## src/rtl/clkdiv_multi.sv

```systemverilog
// Multi-channel programmable tick generator with glitch-free divisor reload.
// Define CLKDIV_SQUARE_EN to add the per-channel 50% duty Sq outputs.
module clkdiv_multi #(
    parameter int          CHW         = 2,
    parameter int          BITS        = 27,
    parameter int unsigned DEFAULT_DIV = 100_000_000
) (
    input  logic                 Clkin,
    input  logic                 Rst,
    input  logic                 WrEn,
    input  logic [CHW-1:0]       WrCh,
    input  logic [BITS-1:0]      WrData,
    input  logic [2**CHW-1:0]    Run,
    input  logic                 Sync,
    output logic [2**CHW-1:0]    Tick,
`ifdef CLKDIV_SQUARE_EN
    output logic [2**CHW-1:0]    Sq,
`endif
    output logic                 WrAck
);

    localparam int              CH  = 2**CHW;
    localparam logic [BITS-1:0] DEF = BITS'(DEFAULT_DIV);

    logic wrack_q;

    always_ff @(posedge Clkin) begin
        if (Rst) begin
            wrack_q <= 1'b0;
        end else begin
            wrack_q <= WrEn;
        end
    end

    assign WrAck = wrack_q;

    for (genvar g = 0; g < CH; g++) begin : g_ch
        logic [BITS-1:0] div_q, div_d;
        logic [BITS-1:0] shd_q, shd_d;
        logic [BITS-1:0] cnt_q, cnt_d;
        logic [BITS-1:0] eff, nxt_shd;
        logic            pnd_q, pnd_d;
        logic            tick_q, tick_d;
        logic            hit, pend, wrap;

        assign hit     = WrEn && (WrCh == CHW'(g));
        assign nxt_shd = hit ? WrData : shd_q;
        assign pend    = hit | pnd_q;
        // Divisors 0 and 1 both collapse to a period of one cycle.
        assign eff     = (div_q == '0) ? BITS'(1) : div_q;
        assign wrap    = (cnt_q == eff - BITS'(1));

        always_comb begin
            div_d  = div_q;
            shd_d  = nxt_shd;
            cnt_d  = cnt_q;
            pnd_d  = pend;
            tick_d = 1'b0;
            if (Sync) begin
                cnt_d = '0;
                if (pend) begin
                    div_d = nxt_shd;
                    pnd_d = 1'b0;
                end
            end else if (Run[g]) begin
                if (wrap) begin
                    cnt_d  = '0;
                    tick_d = 1'b1;
                    if (pend) begin
                        div_d = nxt_shd;
                        pnd_d = 1'b0;
                    end
                end else begin
                    cnt_d = cnt_q + BITS'(1);
                end
            end else if (pend) begin
                div_d = nxt_shd;
                pnd_d = 1'b0;
                cnt_d = '0;
            end
        end

        always_ff @(posedge Clkin) begin
            if (Rst) begin
                div_q  <= DEF;
                shd_q  <= DEF;
                cnt_q  <= '0;
                pnd_q  <= 1'b0;
                tick_q <= 1'b0;
            end else begin
                div_q  <= div_d;
                shd_q  <= shd_d;
                cnt_q  <= cnt_d;
                pnd_q  <= pnd_d;
                tick_q <= tick_d;
            end
        end

        assign Tick[g] = tick_q;

`ifdef CLKDIV_SQUARE_EN
        logic sq_q, sq_d;

        always_comb begin
            sq_d = sq_q;
            if (Sync) begin
                sq_d = 1'b0;
            end else if (tick_d) begin
                sq_d = ~sq_q;
            end
        end

        always_ff @(posedge Clkin) begin
            if (Rst) begin
                sq_q <= 1'b0;
            end else begin
                sq_q <= sq_d;
            end
        end

        assign Sq[g] = sq_q;
`endif
    end

endmodule
```

## config.mk

```make
export PLATFORM = ihp-sg13g2
export DESIGN_NAME = clkdiv_multi
export DESIGN_NICKNAME = d
export VERILOG_FILES = /design/src/rtl/clkdiv_multi.sv
export SDC_FILE = /design/constraint.sdc
export NUM_CORES = 1
export LEC_CHECK = 0
export BUFFER_PORTS_ARGS = -buffer_cell sg13g2_buf_4
export CORE_ASPECT_RATIO = 1.2
export CORE_MARGIN = 35
export CORE_UTILIZATION = 55
export CTS_BUF_LIST = sg13g2_buf_8 sg13g2_buf_16
export CTS_CLUSTER_DIAMETER = 60
export DETAILED_ROUTE_END_ITERATION = 10
export MAX_ROUTING_LAYER = Metal4
export PLACE_DENSITY = 0.8
export SLEW_MARGIN = 10
export SYNTH_ARGS = -nofsm -noshare
export SYNTH_HDL_FRONTEND = slang
export SYNTH_SLANG_ARGS = --single-unit
```

## constraint.sdc

```tcl
create_clock -name Clkin -period 2.9 [get_ports Clkin]
set_clock_uncertainty 0.1 [all_clocks]
set_input_delay 0.145 -clock Clkin [delete_from_list [all_inputs] [get_ports Clkin]]
set_output_delay 0.145 -clock Clkin [all_outputs]
set_load 0.02 [all_outputs]
```

* Yosys cells after proc, flatten, opt, wreduce, memory -nomap -nowiden
Index checks and enable logic that the tools add are counted.
** Word-level totals
- Flip-flop bits (word level) :: 333
- Input bits :: 37
- Output and inout bits :: 5
- Logic and storage cells :: 110
** Operators by class
- Add/sub/neg operators :: 8
- Equal/unequal tests :: 11
- Muxes and demuxes :: 40
- Bitwise gates (word level) :: 8
- Reductions and logical operators :: 22
** Operators with widths (number)
- $mux 27 :: 36
- $add 27x1->27 const B :: 4
- $eq 27x27->1 :: 4
- $logic_not 27->1 :: 4
- $sub 27x1->27 const B :: 4
- $reduce_or 4->1 :: 4
- $ne 3x1->1 const B :: 4
- $reduce_or 3->1 :: 4
- $reduce_bool 2->1 :: 4
- $eq 2x2->1 const B :: 2
- $logic_and 1x1->1 :: 4
- $mux 1 :: 4
- $not 1->1 :: 4
- $or 1x1->1 :: 4
- $eq 2x1->1 const B :: 1
- $logic_not 2->1 :: 1
- $reduce_or 2->1 :: 1

* Longest topological paths before layout
Gate-level depths: netlist (run 1).
- Depth in word-level cells :: 7
- Mapped depth :: 16
- Depth with buffers taken out :: 9

* Worst setup path before layout (run 1)
OpenSTA, ideal clock, no wires.
- Path kind :: reg2reg
- Start point :: register g_ch[3].div_q[6]
- End point :: register g_ch[3].div_q[13]
- Setup time :: 0.127 ns
- Arrival time :: 1.927 ns
- Required time :: 2.673 ns
- Setup slack :: 0.746 ns
- Cell stages (with the launch flop) :: 16
- Path buffers :: 6
- Period minus slack after synthesis :: 2.154 ns
- Cell sequence :: dfrbpq_1 > buf_4 > or4_1 > buf_4 > or4_1 > or4_1 > buf_2 > or3_1 > a221oi_1 > and4_1 > nand3_1 > buf_4 > a21oi_2 > buf_4 > buf_4 > a22oi_1
** On the way
- Longest elaborated chain between the ends :: 5
** Ends and longest elaborated chain
- from (decl) :: RTL line 38 : logic [BITS-1:0] div_q, div_d;
- from (signal assigned) :: RTL line 91 : div_q <= div_d;
- $logic_not 27->1 :: RTL line 50 : assign eff = (div_q == '0) ? BITS'(1) : div_q;
- $mux 27 * :: RTL line 50
- $sub 27x1->27 * :: RTL line 51 : assign wrap = (cnt_q == eff - BITS'(1));
- $eq 27x27->1 * :: RTL line 51
- $ne 3x1->1 (no source line) *
Every way passes the cells marked *; elsewhere a longest branch is shown, timed or not.
A chain may end at the register's enable or synchronous reset.

* Worst setup path in the final report (run 1)
- Start point :: register g_ch[1].div_q[9]
- End point :: register g_ch[1].div_q[26]
** On the way
- Longest elaborated chain between the ends :: 5
** Ends and longest elaborated chain (RTL line)
- from (decl) :: 38
- from (signal assigned) :: 91
- $logic_not 27->1 :: 50
- $mux 27 * :: 50
- $sub 27x1->27 * :: 51
- $eq 27x27->1 * :: 51
- $ne 3x1->1 (no source line) *
Marked as above.

==> reports/qor.csv, run 1 <==
stage;metric;value;unit
outcome;outcome;finished clean;
final_layout;Final Cell Area;41670;um^2
timing;minimum clock period;2702;ps
die;IO Pins;42;
hold_path;hold_sp;Run[2];
final_layout;area of the multi-input gates;17590;um^2
worst_setup_path;worst r2r src;g_ch[1].div_q[9]$_SDFFE_PP0P_;
worst_setup_path;CP arrival;2750;ps
detailed_routing;TritonRoute pass-1 iters;5;
power;pwr dens;263.6;nW/um^2
power;leakage;1895;nW
die;n_taps;0;
final_layout;fillcell total;3396;
cts;maximum clock insertion buffer count;3;
timing;Final WS setup;198.3;ps
die;area of the core;68040;um^2
timing;worst slew pin tran;466.1;ps
timing;Slew Limit Fails;0;
placement;pre-CTS setup slack;189.7;ps
final_layout;share of cells above drive strength 1;5.549;%
timing;Hold Fails Final Rpt;0;
final_layout;post-layout net count;2711;
logic_synthesis;Mapped Avg Cell Area;15.60;um^2
worst_setup_path;FF-to-FF setup slack;200;ps
worst_setup_path;CP Class;register to register;
cts;latest clock arrival within the worst-skew pair;280;ps
placement;gpl congestion;0.6212;
timing;unrepaired setup endpoints after global routing;no;
cts;CTS Sinks;333;
detailed_routing;routed wl Metal4;4428;um
worst_setup_path;CP max FO;7;
cts;Clock Pin Slew Worst Setup and Hold Paths;20;ps
die;# rows;75;
logic_synthesis;Synth Register Bits;333;
logic_synthesis;top post-synthesis cells by area;dfrbpq_1 43%, mux2_1 5.6%, nand2_1 4.4%;
detailed_routing;Final ANT Viol Nets;0;
worst_setup_path;Startpoint Class;register;
global_routing;vias in the first global route;16260;
placement;IO buf count;41;
timing;final setup vio count;0;
detailed_routing;# DRC;0;
logic_synthesis;synthesized area;38040;um^2
worst_setup_path;reg2reg path depth;12;
hold_path;hold endpoint;g_ch[2].tick_q$_SDFF_PP0_;
timing;max-fanout violation count;0;
cts;root buf cell;buf_16;
timing;Tcrit/Tclk final;93.16;%
cts;CTS HTree Levels;3;
die;Die W;310.1;um
global_routing;initial antenna violation count;0;
logic_synthesis;Seq/Total Area, Yosys;42.89;%
logic_synthesis;cell taking the most area after synthesis;dfrbpq_1;
logic_synthesis;most frequent cells after synthesis;333 x dfrbpq_1, 228 x nand2_1, 225 x buf_1;
die;die area;111000;um^2
worst_setup_path;reg-to-reg critical path endpoint;g_ch[1].div_q[26]$_SDFFE_PP1P_;
global_routing;gr ovfl total;0;
detailed_routing;drt wl/cell;25.91;um
global_routing;pin count of the biggest net entering global routing;9;
placement;Area after DPL;38610;um^2
timing;Setup TNS Final;0;ps
detailed_routing;drt initial violations;1118;
global_routing;first-pass GRT wire length;109500;um
detailed_routing;top routing layer used;Metal4;
logic_synthesis;Post-Synthesis Cells;2438;
final_layout;# diodes;0;
global_routing;Total GRT Usage;11.07;%
logic_synthesis;post-synthesis cell type count;36;
power;Max IR drop VDD;7.611;mV
timing;Fmax achieved;370.1;MHz
detailed_routing;DR WL Metal3;27640;um
logic_synthesis;most common cell in the netlist;dfrbpq_1;
detailed_routing;drt total wl;69580;um
timing;Max-slew headroom;81.41;%
hold_path;Hold Crit Class;input pin to register;
placement;HPWL Detailed;54640;um
cts;CTS buffer count;53;
logic_synthesis;Ys Warns;1;
worst_setup_path;CP endpoint kind;register;
final_layout;Register Area;16310;um^2
job;number of max-cap violations;0;
hold_path;hold path cells;4;
detailed_routing;Metal2 WL;37510;um
detailed_routing;total number of vias;16730;
logic_synthesis;area share of the largest cell type after synthesis;42.89;%
die;Die Y;358.1;um
worst_setup_path;Req. time, crit path;2950;ps
logic_synthesis;top_reg_cell synth;dfrbpq_1;
die;initial core utilization;55.91;%
final_layout;layout overhead on the synthesized area;9.539;%
cts;CTS tree;done;
detailed_routing;Via density;6.232;
-- where the power goes --
part | internal (W) | switching, W | total, W
sequential | 0.00614 | 0.0000336 | 0.00617
combinational | 0.000171 | 0.000285 | 0.000456
clock | 0.00294 | 0.00141 | 0.00435
-- worst max-delay path, stage by stage (launching register included) --
cell,delay [ps]
dfrbpq_1,230
nor4_2,290
nand4_1,170
buf_2,130
nor3_2,160
mux2_1,200
o21ai_1,170
nand4_1,220
or4_1,340
buf_1,160
buf_1,150
nor4_1,180
nor4_1,80
-- per-stage QoR --
step | hold slack (ps) | power [W] | utilization (%) | cells
finish | 90.24 | 0.01098 | 61.24 | 2685
global route | 56.38 | 0.01122 | 61.24 | 2685
CTS | 33.85 | 0.01100 | 61.20 | 2683
floorplan | 165.2 | 0.006540 | - | 2770
global placement | 201.1 | 0.006628 | 56.75 | 2597
detailed placement | 205.4 | 0.006642 | 56.75 | 2597
-- layer usage --
metal / up-vias / GRT usage (%)
Metal5: - / -
Metal4: 0 / 0.3611
Metal3: 682 / 11.35
Metal2: 7533 / 21.42
Metal1: 8518 / -
-- layout make-up --
class | instances | area share (%)
tie cells | 333 | 5.800
clock buffers | 59 | 6.370
inverters | 106 | 1.385
clock inverters | 7 | 0.1045
multi-input cells | 1642 | 42.22
repair buffers | 205 | 4.968
flip-flops and latches | 333 | 39.15
-- layout by cell type, fill, tap and decap left out --
cell type      netlist  layout
dfrbpq_1           333     333
tiehi                1     333
nand2_1            228     228
nor2_1             210     210
buf_1              225     127
mux2_1             118     118
inv_1              106     110
xor2_1             105     105
nand4_1             96      96
a21oi_1             96      96
xnor2_1             88      88
nor3_1              88      86
o21ai_1             71      71
nor4_1              62      62
or2_1               58      58
buf_16               3      58
nand3_1             57      57
a21o_1              47      47
and2_1              45      45
nand2b_1            44      44
buf_4               63      41
nor2b_1             40      40
a22oi_1             33      33
or4_1               28      28
and4_1              27      27
and3_1              23      23
or3_1               21      21
dlygate4sd3_1        0      20
a221oi_1            15      15
nand3b_1            15      15
nor4_2              15      15
buf_2               45      12
nor3_2               4       6
buf_8               20       6
a21oi_2              3       3
nand2_2              3       3
inv_2                0       3
nor2_2               2       2
-- sequential cells by signal (all words and copies together), names as in the netlist --
name	cells
WrAck	1
g_ch.cnt_q	108
g_ch.div_q	108
g_ch.pnd_q	4
g_ch.shd_q	108
g_ch.tick_q	4
-- how the worst max path moves through the flow --
stage	startpoint	slack [ps]	endpoint
after floorplan	g_ch[3].div_q[6]$_SDFFE_PP0P_	750	g_ch[3].div_q[13]$_SDFFE_PP1P_
after global placement	g_ch[1].div_q[5]$_SDFFE_PP0P_	240	g_ch[1].div_q[15]$_SDFFE_PP1P_
after detailed placement	g_ch[1].div_q[5]$_SDFFE_PP0P_	190	g_ch[1].div_q[26]$_SDFFE_PP1P_
after CTS	g_ch[1].div_q[5]$_SDFFE_PP0P_	160	g_ch[1].div_q[26]$_SDFFE_PP1P_
after global routing	g_ch[1].div_q[9]$_SDFFE_PP0P_	10	g_ch[1].div_q[26]$_SDFFE_PP1P_
final	g_ch[1].div_q[9]$_SDFFE_PP0P_	200	g_ch[1].div_q[26]$_SDFFE_PP1P_
-- kinds of logic after synthesis --
logic type,count (synthesis),synth area share [%]
AO/OA/AOI/OAI,265,7.180
XOR/XNOR,193,7.365
AND/OR/NAND/NOR,1066,26.04
multiplexers,118,5.628
other,1,0.01908
buffers and inverters,462,10.88
flip-flops,333,42.89
-- repair_timing --
action / in CTS / in global routing
endpoints found under the setup margin: 0 / 51
gates resized for setup: 0 / 2
hold endpoints to repair: 33 / 0
setup buffers: 0 / 2
hold buffers: 20 / 0
(Power assumes the default switching activity.)
==> run 2: changes to the inputs <==
CORE_UTILIZATION = 50   (was 55)
PLACE_DENSITY = 0.75   (was 0.8)
==> run 2 against run 1 <==
Maximum frequency is 2.2% lower. Largest cell class unchanged. Global-route usage is 0.51 points lower. Highest routed layer unchanged. Count of clock-buffer cells in the layout is 2 lower. Critical path type unchanged.
==> reports/qor.csv, run 2 (synthesized netlist as in run 1, its figures left out) <==
stage;metric;value;unit;change
power;Sw Share;15.89;%;was 15.78%
power;Net Sw Power;0.001732;W;was 0.001733 W
timing;Tcrit/Tclk final;95.30;%;was 93.16%
global_routing;pin count of the biggest net entering global routing;9;;unchanged
die;initial core utilization;50.65;%;was 55.91%
detailed_routing;Metal2 WL;38730;um;was 37510 um
power;Max IR drop VDD;8.861;mV;was 7.611 mV
worst_setup_path;reg-to-reg critical path endpoint;g_ch[1].div_q[8]$_SDFFE_PP1P_;;was g_ch[1].div_q[26]$_SDFFE_PP1P_
cts;maximum clock insertion buffer count;3;;unchanged
worst_setup_path;worst r2r src;g_ch[1].div_q[9]$_SDFFE_PP0P_;;unchanged
timing;max-fanout violation count;0;;unchanged
detailed_routing;DR WL Metal3;28520;um;was 27640 um
timing;Hold Fails Final Rpt;0;;unchanged
worst_setup_path;CP Depth;11;;was 12
final_layout;share of cells above drive strength 1;5.181;%;was 5.549%
detailed_routing;top routing layer used;Metal4;;unchanged
final_layout;# diodes;0;;unchanged
cts;Post-CTS Hold Buffers;17;;was 20
worst_setup_path;FF-to-FF setup slack;140;ps;was 200 ps
timing;Setup TNS Final;0;ps;unchanged
worst_setup_path;Worst Path Buf+Inv;2;;was 3
placement;IO buf count;41;;unchanged
worst_setup_path;CP endpoint kind;register;;unchanged
worst_setup_path;crit path capture;g_ch[1].div_q[8]$_SDFFE_PP1P_;;was g_ch[1].div_q[26]$_SDFFE_PP1P_
global_routing;gr ovfl total;0;;unchanged
detailed_routing;drt initial violations;1277;;was 1118
final_layout;Non-Filler Instances;2683;;was 2685
die;die area;119800;um^2;was 111000 um^2
global_routing;vias in the first global route;16470;;was 16260
global_routing;initial antenna violation count;0;;unchanged
placement;gpl congestion;0.6120;;was 0.6212
worst_setup_path;reg2reg path depth;11;;was 12
worst_setup_path;CP Class;register to register;;unchanged
worst_setup_path;Req. time, crit path;2880;ps;was 2950 ps
detailed_routing;Final ANT Viol Nets;0;;unchanged
global_routing;first-pass GRT wire length;111100;um;was 109500 um
cts;CTS Sinks;333;;unchanged
global_routing;Total GRT Usage;10.55;%;was 11.07%
worst_setup_path;CP delay by family, top;simple AND/OR/NAND/NOR gates;;unchanged
die;Die Y;372.2;um;was 358.1 um
die;Die W;321.8;um;was 310.1 um
placement;HPWL Detailed;55550;um;was 54640 um
cts;CTS tree;done;;unchanged
final_layout;most frequent cells in the layout;333 x dfrbpq_1, 333 x tiehi, 228 x nand2_1;;unchanged
final_layout;layout overhead on the synthesized area;9.134;%;was 9.539%
power;pwr dens;262.6;nW/um^2;was 263.6 nW/um^2
final_layout;top flop regs;g_ch.cnt_q x108, g_ch.div_q x108, g_ch.shd_q x108;;unchanged
power;leakage;2324;nW;was 1895 nW
cts;CTS buffer count;51;;was 53
worst_setup_path;crit path launch;g_ch[1].div_q[9]$_SDFFE_PP0P_;;unchanged
die;n_taps;0;;unchanged
die;area of the core;75110;um^2;was 68040 um^2
detailed_routing;Via density;6.276;;was 6.232
final_layout;post-layout net count;2714;;was 2711
worst_setup_path;cells along the critical path;nor4_2, nand4_1, buf_1, nor3_2, mux2_1, o21ai_1, nand4_1, nor4_2, buf_1, a21oi_1, nor4_1;;was nor4_2, nand4_1, buf_2, nor3_2, mux2_1, o21ai_1, nand4_1, or4_1, buf_1, buf_1, nor4_1, nor4_1
hold_path;Hold Crit Class;input pin to register;;unchanged
job;number of max-cap violations;0;;unchanged
detailed_routing;drt total wl;70980;um;was 69580 um
timing;worst slew pin tran;515.9;ps;was 466.1 ps
cts;Setup Buffers After CTS;0;;unchanged
cts;root buf cell;buf_16;;unchanged
worst_setup_path;Startpoint Class;register;;unchanged
timing;final setup vio count;0;;unchanged
detailed_routing;drt wl/cell;26.45;um;was 25.91 um
timing;minimum clock period;2764;ps;was 2702 ps
outcome;outcome;finished clean;;unchanged
timing;Slew Limit Fails;0;;unchanged
timing;Max-slew headroom;79.43;%;was 81.41%
cts;post-CTS resize count;0;;unchanged
timing;Fmax achieved;361.8;MHz;was 370.1 MHz
cts;latest clock arrival within the worst-skew pair;280;ps;about the same
worst_setup_path;CP arrival;2740;ps;was 2750 ps
detailed_routing;routed wl Metal4;3727;um;was 4428 um
detailed_routing;total number of vias;16840;;was 16730
detailed_routing;# DRC;0;;unchanged
cts;CTS HTree Levels;3;;unchanged
cts;Clock Pin Slew Worst Setup and Hold Paths;30;ps;was 20 ps
timing;unrepaired setup endpoints after global routing;no;;unchanged
power;internal power;0.009167;W;was 0.009249 W
detailed_routing;TritonRoute pass-1 iters;5;;unchanged
worst_setup_path;CP max stage cell;nor4_1;;was or4_1
power;Reg power frac;56.6;%;was 56.2%
power;clock network fraction of design power;39.2;%;was 39.6%
die;IO Pins;42;;unchanged
worst_setup_path;CP max FO;7;;unchanged
placement;placed insts;2607;;was 2597
power;Comb power frac;4.2;%;about the same
die;# rows;79;;was 75
worst_setup_path;biggest cell delay along the critical path;290;ps;was 340 ps
## run 2: cell types whose count changed in the layout (fill, tap and decap cells not counted), sizes merged
cell         previous run  this run
inv                   113       108
buf                   244       250
dlygate4sd3            20        17
## run 2: power groups by stage
stage          Sequential, W  Clock (W)  Combinational [W]
3_5_place_dp         0.00622          0           0.000430
6_report             0.00617    0.00427           0.000459
3_3_place_gp         0.00621          0           0.000420
5_1_grt              0.00617    0.00446           0.000508
2_1_floorplan        0.00619          0           0.000345
4_1_cts              0.00617    0.00429           0.000449
## run 2: final cells by class
class                      count  area [um^2]
inverter                     106        577.0
timing repair buffer         210         2030
fill                        4034        33590
clock inverter                 2        12.70
sequential                   333        16310
tie                          333         2417
clock buffer                  57         2586
multi-input combinational   1642        17580
## run 2: worst min path at each step
| stage | cells past startpoint | endpoint | from | slack, ps |
|---|---|---|---|---|
| after floorplan | 2 | g_ch[3].shd_q[0]$_SDFF_PP0_ | WrData[0] | 170 |
| after global placement | 2 | g_ch[2].shd_q[1]$_SDFF_PP0_ | g_ch[2].shd_q[1]$_SDFF_PP0_ | 200 |
| after detailed placement | 2 | g_ch[2].shd_q[1]$_SDFF_PP0_ | g_ch[2].shd_q[1]$_SDFF_PP0_ | 200 |
| after CTS | 4 | g_ch[0].cnt_q[0]$_SDFFE_PP0P_ | Run[0] | 30 |
| after global routing | 4 | g_ch[0].cnt_q[0]$_SDFFE_PP0P_ | Run[0] | 40 |
| final | 4 | g_ch[0].cnt_q[0]$_SDFFE_PP0P_ | Run[0] | 60 |
## run 2: metrics by stage
stage	util [%]	hold slack, ps	total power (W)	cell area, um^2	setup slack, ps
floorplan	-	165.2	0.006540	40450	745.8
global placement	51.44	202.1	0.006634	38640	255.0
detailed placement	51.44	204.1	0.006647	38640	253.1
CTS	55.27	26.46	0.01091	41520	189.1
global route	55.27	39.04	0.01114	41520	7.053
finish	55.27	61.09	0.01090	41520	136.3
## run 2: worst reg2reg max path, delay by kind of cell (launching register included)
| family | cells | stage delay (ps) |
|---|---|---|
| mux | 1 | 190 |
| flops | 1 | 230 |
| compound gates | 2 | 260 |
| buf+inv | 2 | 390 |
| simple gates | 6 | 1380 |
## run 2: routing by layer
layer | up-vias | global-route usage (%)
Metal1 | 8524 | -
Metal2 | 7715 | 20.56
Metal3 | 599 | 10.87
Metal4 | 0 | 0.1516
Metal5 | - | -
==> run 3: changes to the inputs <==
ABC_AREA = 1   (was unset)
==> run 3 against run 2 <==
Die area decreased by 6.0%. Synthesized cell count increased by 2.1%. Worst setup slack improved by 17 ps. Non-clock buffer count up 32. Combinational power up 80%. Count of clock-buffer cells in the layout unchanged. Sequential share of layout area increased by 1.1 points. Via count decreased by 3.8%. Critical endpoint is now g_ch[0].div_q[8]$_SDFFE_PP1P_. Largest cell class is now flip-flops and latches. Largest power group unchanged.
==> reports/qor.csv, run 3 <==
stage;metric;value;unit;change
outcome;outcome;finished clean;;unchanged
detailed_routing;routed wl Metal4;2061;um;was 3727 um
logic_synthesis;area share of the largest cell type after synthesis;46.35;%;was 42.89%
detailed_routing;Metal2 WL;34600;um;was 38730 um
timing;Max-slew headroom;85.90;%;was 79.43%
worst_setup_path;Startpoint Class;register;;unchanged
timing;Tcrit/Tclk final;94.72;%;was 95.30%
detailed_routing;drt wl/cell;21.63;um;was 26.45 um
global_routing;pin count of the biggest net entering global routing;9;;unchanged
timing;Setup TNS Final;0;ps;unchanged
worst_setup_path;CP max FO;6;;was 7
final_layout;share of cells above drive strength 1;8.129;%;was 5.181%
timing;Hold Fails Final Rpt;0;;unchanged
die;initial core utilization;50.64;%;was 50.65%
global_routing;Total GRT Usage;9.835;%;was 10.55%
power;Max IR drop VDD;18.11;mV;was 8.861 mV
timing;worst slew pin tran;353.6;ps;was 515.9 ps
final_layout;# diodes;0;;unchanged
timing;minimum clock period;2747;ps;was 2764 ps
worst_setup_path;CP endpoint kind;register;;unchanged
die;Die Y;360.6;um;was 372.2 um
worst_setup_path;CP Class;register to register;;unchanged
logic_synthesis;post-synthesis cell type count;33;;was 36
detailed_routing;total number of vias;16210;;was 16840
timing;Fmax achieved;364.1;MHz;was 361.8 MHz
global_routing;initial antenna violation count;0;;unchanged
die;area of the core;69500;um^2;was 75110 um^2
timing;hold_ws;52.92;ps;was 61.09 ps
detailed_routing;# DRC;0;;unchanged
final_layout;layout overhead on the synthesized area;14.89;%;was 9.134%
placement;Area after DPL;37170;um^2;was 38640 um^2
logic_synthesis;Post-Synthesis Cells;2490;;was 2438
cts;root buf cell;buf_16;;unchanged
worst_setup_path;CP max stage cell;dfrbpq_1;;was nor4_1
final_layout;post-layout net count;2967;;was 2714
cts;Clock Pin Slew Worst Setup and Hold Paths;20;ps;was 30 ps
global_routing;gr ovfl total;0;;unchanged
die;n_taps;0;;unchanged
detailed_routing;drt initial violations;791;;was 1277
logic_synthesis;most frequent cells after synthesis;460 x nand2_1, 333 x dfrbpq_1, 317 x nor2_1;;was 333 x dfrbpq_1, 228 x nand2_1, 225 x buf_1
detailed_routing;drt total wl;63600;um;was 70980 um
logic_synthesis;top_reg_cell synth;dfrbpq_1;;unchanged
logic_synthesis;Ys Warns;1;;unchanged
logic_synthesis;top post-synthesis cells by area;dfrbpq_1 46%, nand2_1 9.5%, nand3_1 6.6%;;was dfrbpq_1 43%, mux2_1 5.6%, nand2_1 4.4%
placement;IO buf count;41;;unchanged
logic_synthesis;cell taking the most area after synthesis;dfrbpq_1;;unchanged
final_layout;fillcell total;3791;;was 4034
final_layout;Non-Filler Instances;2940;;was 2683
cts;maximum clock insertion buffer count;3;;unchanged
global_routing;vias in the first global route;15970;;was 16470
final_layout;most frequent cells in the layout;460 x nand2_1, 333 x tiehi, 331 x dfrbpq_1;;was 333 x dfrbpq_1, 333 x tiehi, 228 x nand2_1
job;number of max-cap violations;0;;unchanged
final_layout;Final Cell Area;40430;um^2;was 41520 um^2
power;pwr dens;283.3;nW/um^2;was 262.6 nW/um^2
final_layout;commonest non-fill, non-tap cell in the layout;nand2_1;;
timing;final setup vio count;0;;unchanged
worst_setup_path;Req. time, crit path;2950;ps;was 2880 ps
die;IO Pins;42;;unchanged
worst_setup_path;biggest cell delay along the critical path;250;ps;was 290 ps
detailed_routing;Via density;5.512;;was 6.276
worst_setup_path;Critical Path Most Common Cell;nand3_1;;
worst_setup_path;cells along the critical path;nor2_1, nand2_1, nor2_1, nand2_1, nor2_2, nor3_2, nand3_1, nor2_2, nand2_2, nor2_2, nand3_1, buf_1, nand2b_1, a21oi_1, a21oi_1, nand2_1, nor2_1, nand3_1, nand3_1, buf_2, buf_1, buf_1, nand3_1, nand3_1;;was nor4_2, nand4_1, buf_1, nor3_2, mux2_1, o21ai_1, nand4_1, nor4_2, buf_1, a21oi_1, nor4_1
cts;CTS HTree Levels;3;;unchanged
cts;CTS tree;done;;unchanged
logic_synthesis;most common cell in the netlist;nand2_1;;was dfrbpq_1
timing;max-fanout violation count;0;;unchanged
detailed_routing;TritonRoute pass-1 iters;5;;unchanged
die;# rows;76;;was 79
cts;CTS buffer count;53;;was 51
timing;Slew Limit Fails;0;;unchanged
worst_setup_path;CP arrival;2800;ps;was 2740 ps
cts;latest clock arrival within the worst-skew pair;280;ps;about the same
detailed_routing;Final ANT Viol Nets;0;;unchanged
placement;HPWL Detailed;49090;um;was 55550 um
power;leakage;2022;nW;was 2324 nW
logic_synthesis;Mapped Avg Cell Area;14.13;um^2;was 15.60 um^2
die;Die W;312.2;um;was 321.8 um
detailed_routing;top routing layer used;Metal4;;unchanged
logic_synthesis;Seq/Total Area, Yosys;46.35;%;was 42.89%
hold_path;Hold Crit Class;input pin to register;;unchanged
placement;gpl congestion;0.6255;;was 0.6120
final_layout;top flop regs;g_ch.cnt_q x108, g_ch.div_q x108, g_ch.shd_q x108;;unchanged
logic_synthesis;Synth Register Bits;333;;unchanged
cts;CTS Sinks;333;;unchanged
placement;placed insts;2817;;was 2607
detailed_routing;DR WL Metal3;26930;um;was 28520 um
global_routing;first-pass GRT wire length;99680;um;was 111100 um
timing;unrepaired setup endpoints after global routing;yes;;was no
logic_synthesis;synthesized area;35190;um^2;was 38040 um^2
die;die area;112600;um^2;was 119800 um^2
==> run 3: final timing paths <==
check	depth (start not counted)	to	start	slack, ps
worst min register to register	2	g_ch[2].cnt_q[9]$_SDFFE_PP0P_	g_ch[2].cnt_q[9]$_SDFFE_PP0P_	190
worst min-delay path	3	g_ch[1].shd_q[9]$_SDFF_PP0_	WrData[9]	50
worst max register to register	24	g_ch[0].div_q[8]$_SDFFE_PP1P_	g_ch[0].div_q[23]$_SDFFE_PP1P_	150
worst max-delay path	24	g_ch[0].div_q[8]$_SDFFE_PP1P_	g_ch[0].div_q[23]$_SDFFE_PP1P_	150
==> run 3: critical path, delay by kind of cell, from the launching register on <==
family | cells | cell delay (ps)
AND/OR/NAND/NOR | 18 | 1740
AO/OA/AOI/OAI | 2 | 140
buffers and inverters | 4 | 420
flip-flops | 1 | 250
==> run 3: layout make-up <==
cell class | instances | area [um^2] | area share (%)
Tie cell | 333 | 2417 | 5.977
Clock inverter | 8 | 63.50 | 0.1571
Inverter | 207 | 1156 | 2.859
Timing Repair Buffer | 242 | 2257 | 5.582
Multi-Input combinational cell | 1760 | 15640 | 38.67
Sequential cell | 333 | 16320 | 40.36
Clock buffer | 57 | 2586 | 6.395
==> run 3: logic make-up after synthesis <==
logic type | share of synthesized area [%]
DFF | 46.35
other | 0.02062
xor gates and xnor gates | 5.321
AOI/OAI and AO/OA | 5.073
and+or+nand+nor | 34.02
buffers and inverters | 9.213
==> run 3: metal layers <==
metal / track usage (%) / vias up
Metal5: - / -
Metal1: - / 8672
Metal2: 17.92 / 7150
Metal4: 0.09260 / 0
Metal3: 11.17 / 384
==> run 3: power by group <==
group	switching, W	internal (W)
sequential	0.0000587	0.00626
combinational	0.000517	0.000309
clock	0.00143	0.00287
==> run 3: what timing repair did <==
item / CTS / global route
hold endpoints to repair: 14 / 0
pin swaps: 2 / 19
hold buffers: 6 / 0
gates resized for setup: 0 / 31
cloned: 0 / 0
endpoints found under the setup margin: 37 / 193
setup buffers: 5 / 47
==> run 3: per-stage QoR <==
step	util (%)	setup WS [ps]	power (W)
after detailed placement	53.49	-21.90	0.007143
final	58.18	153.2	0.01146
after CTS	57.51	15.67	0.01145
after global placement	53.49	47.45	0.007123
after global routing	58.18	-81.32	0.01177
after floorplan	-	584.5	0.006969
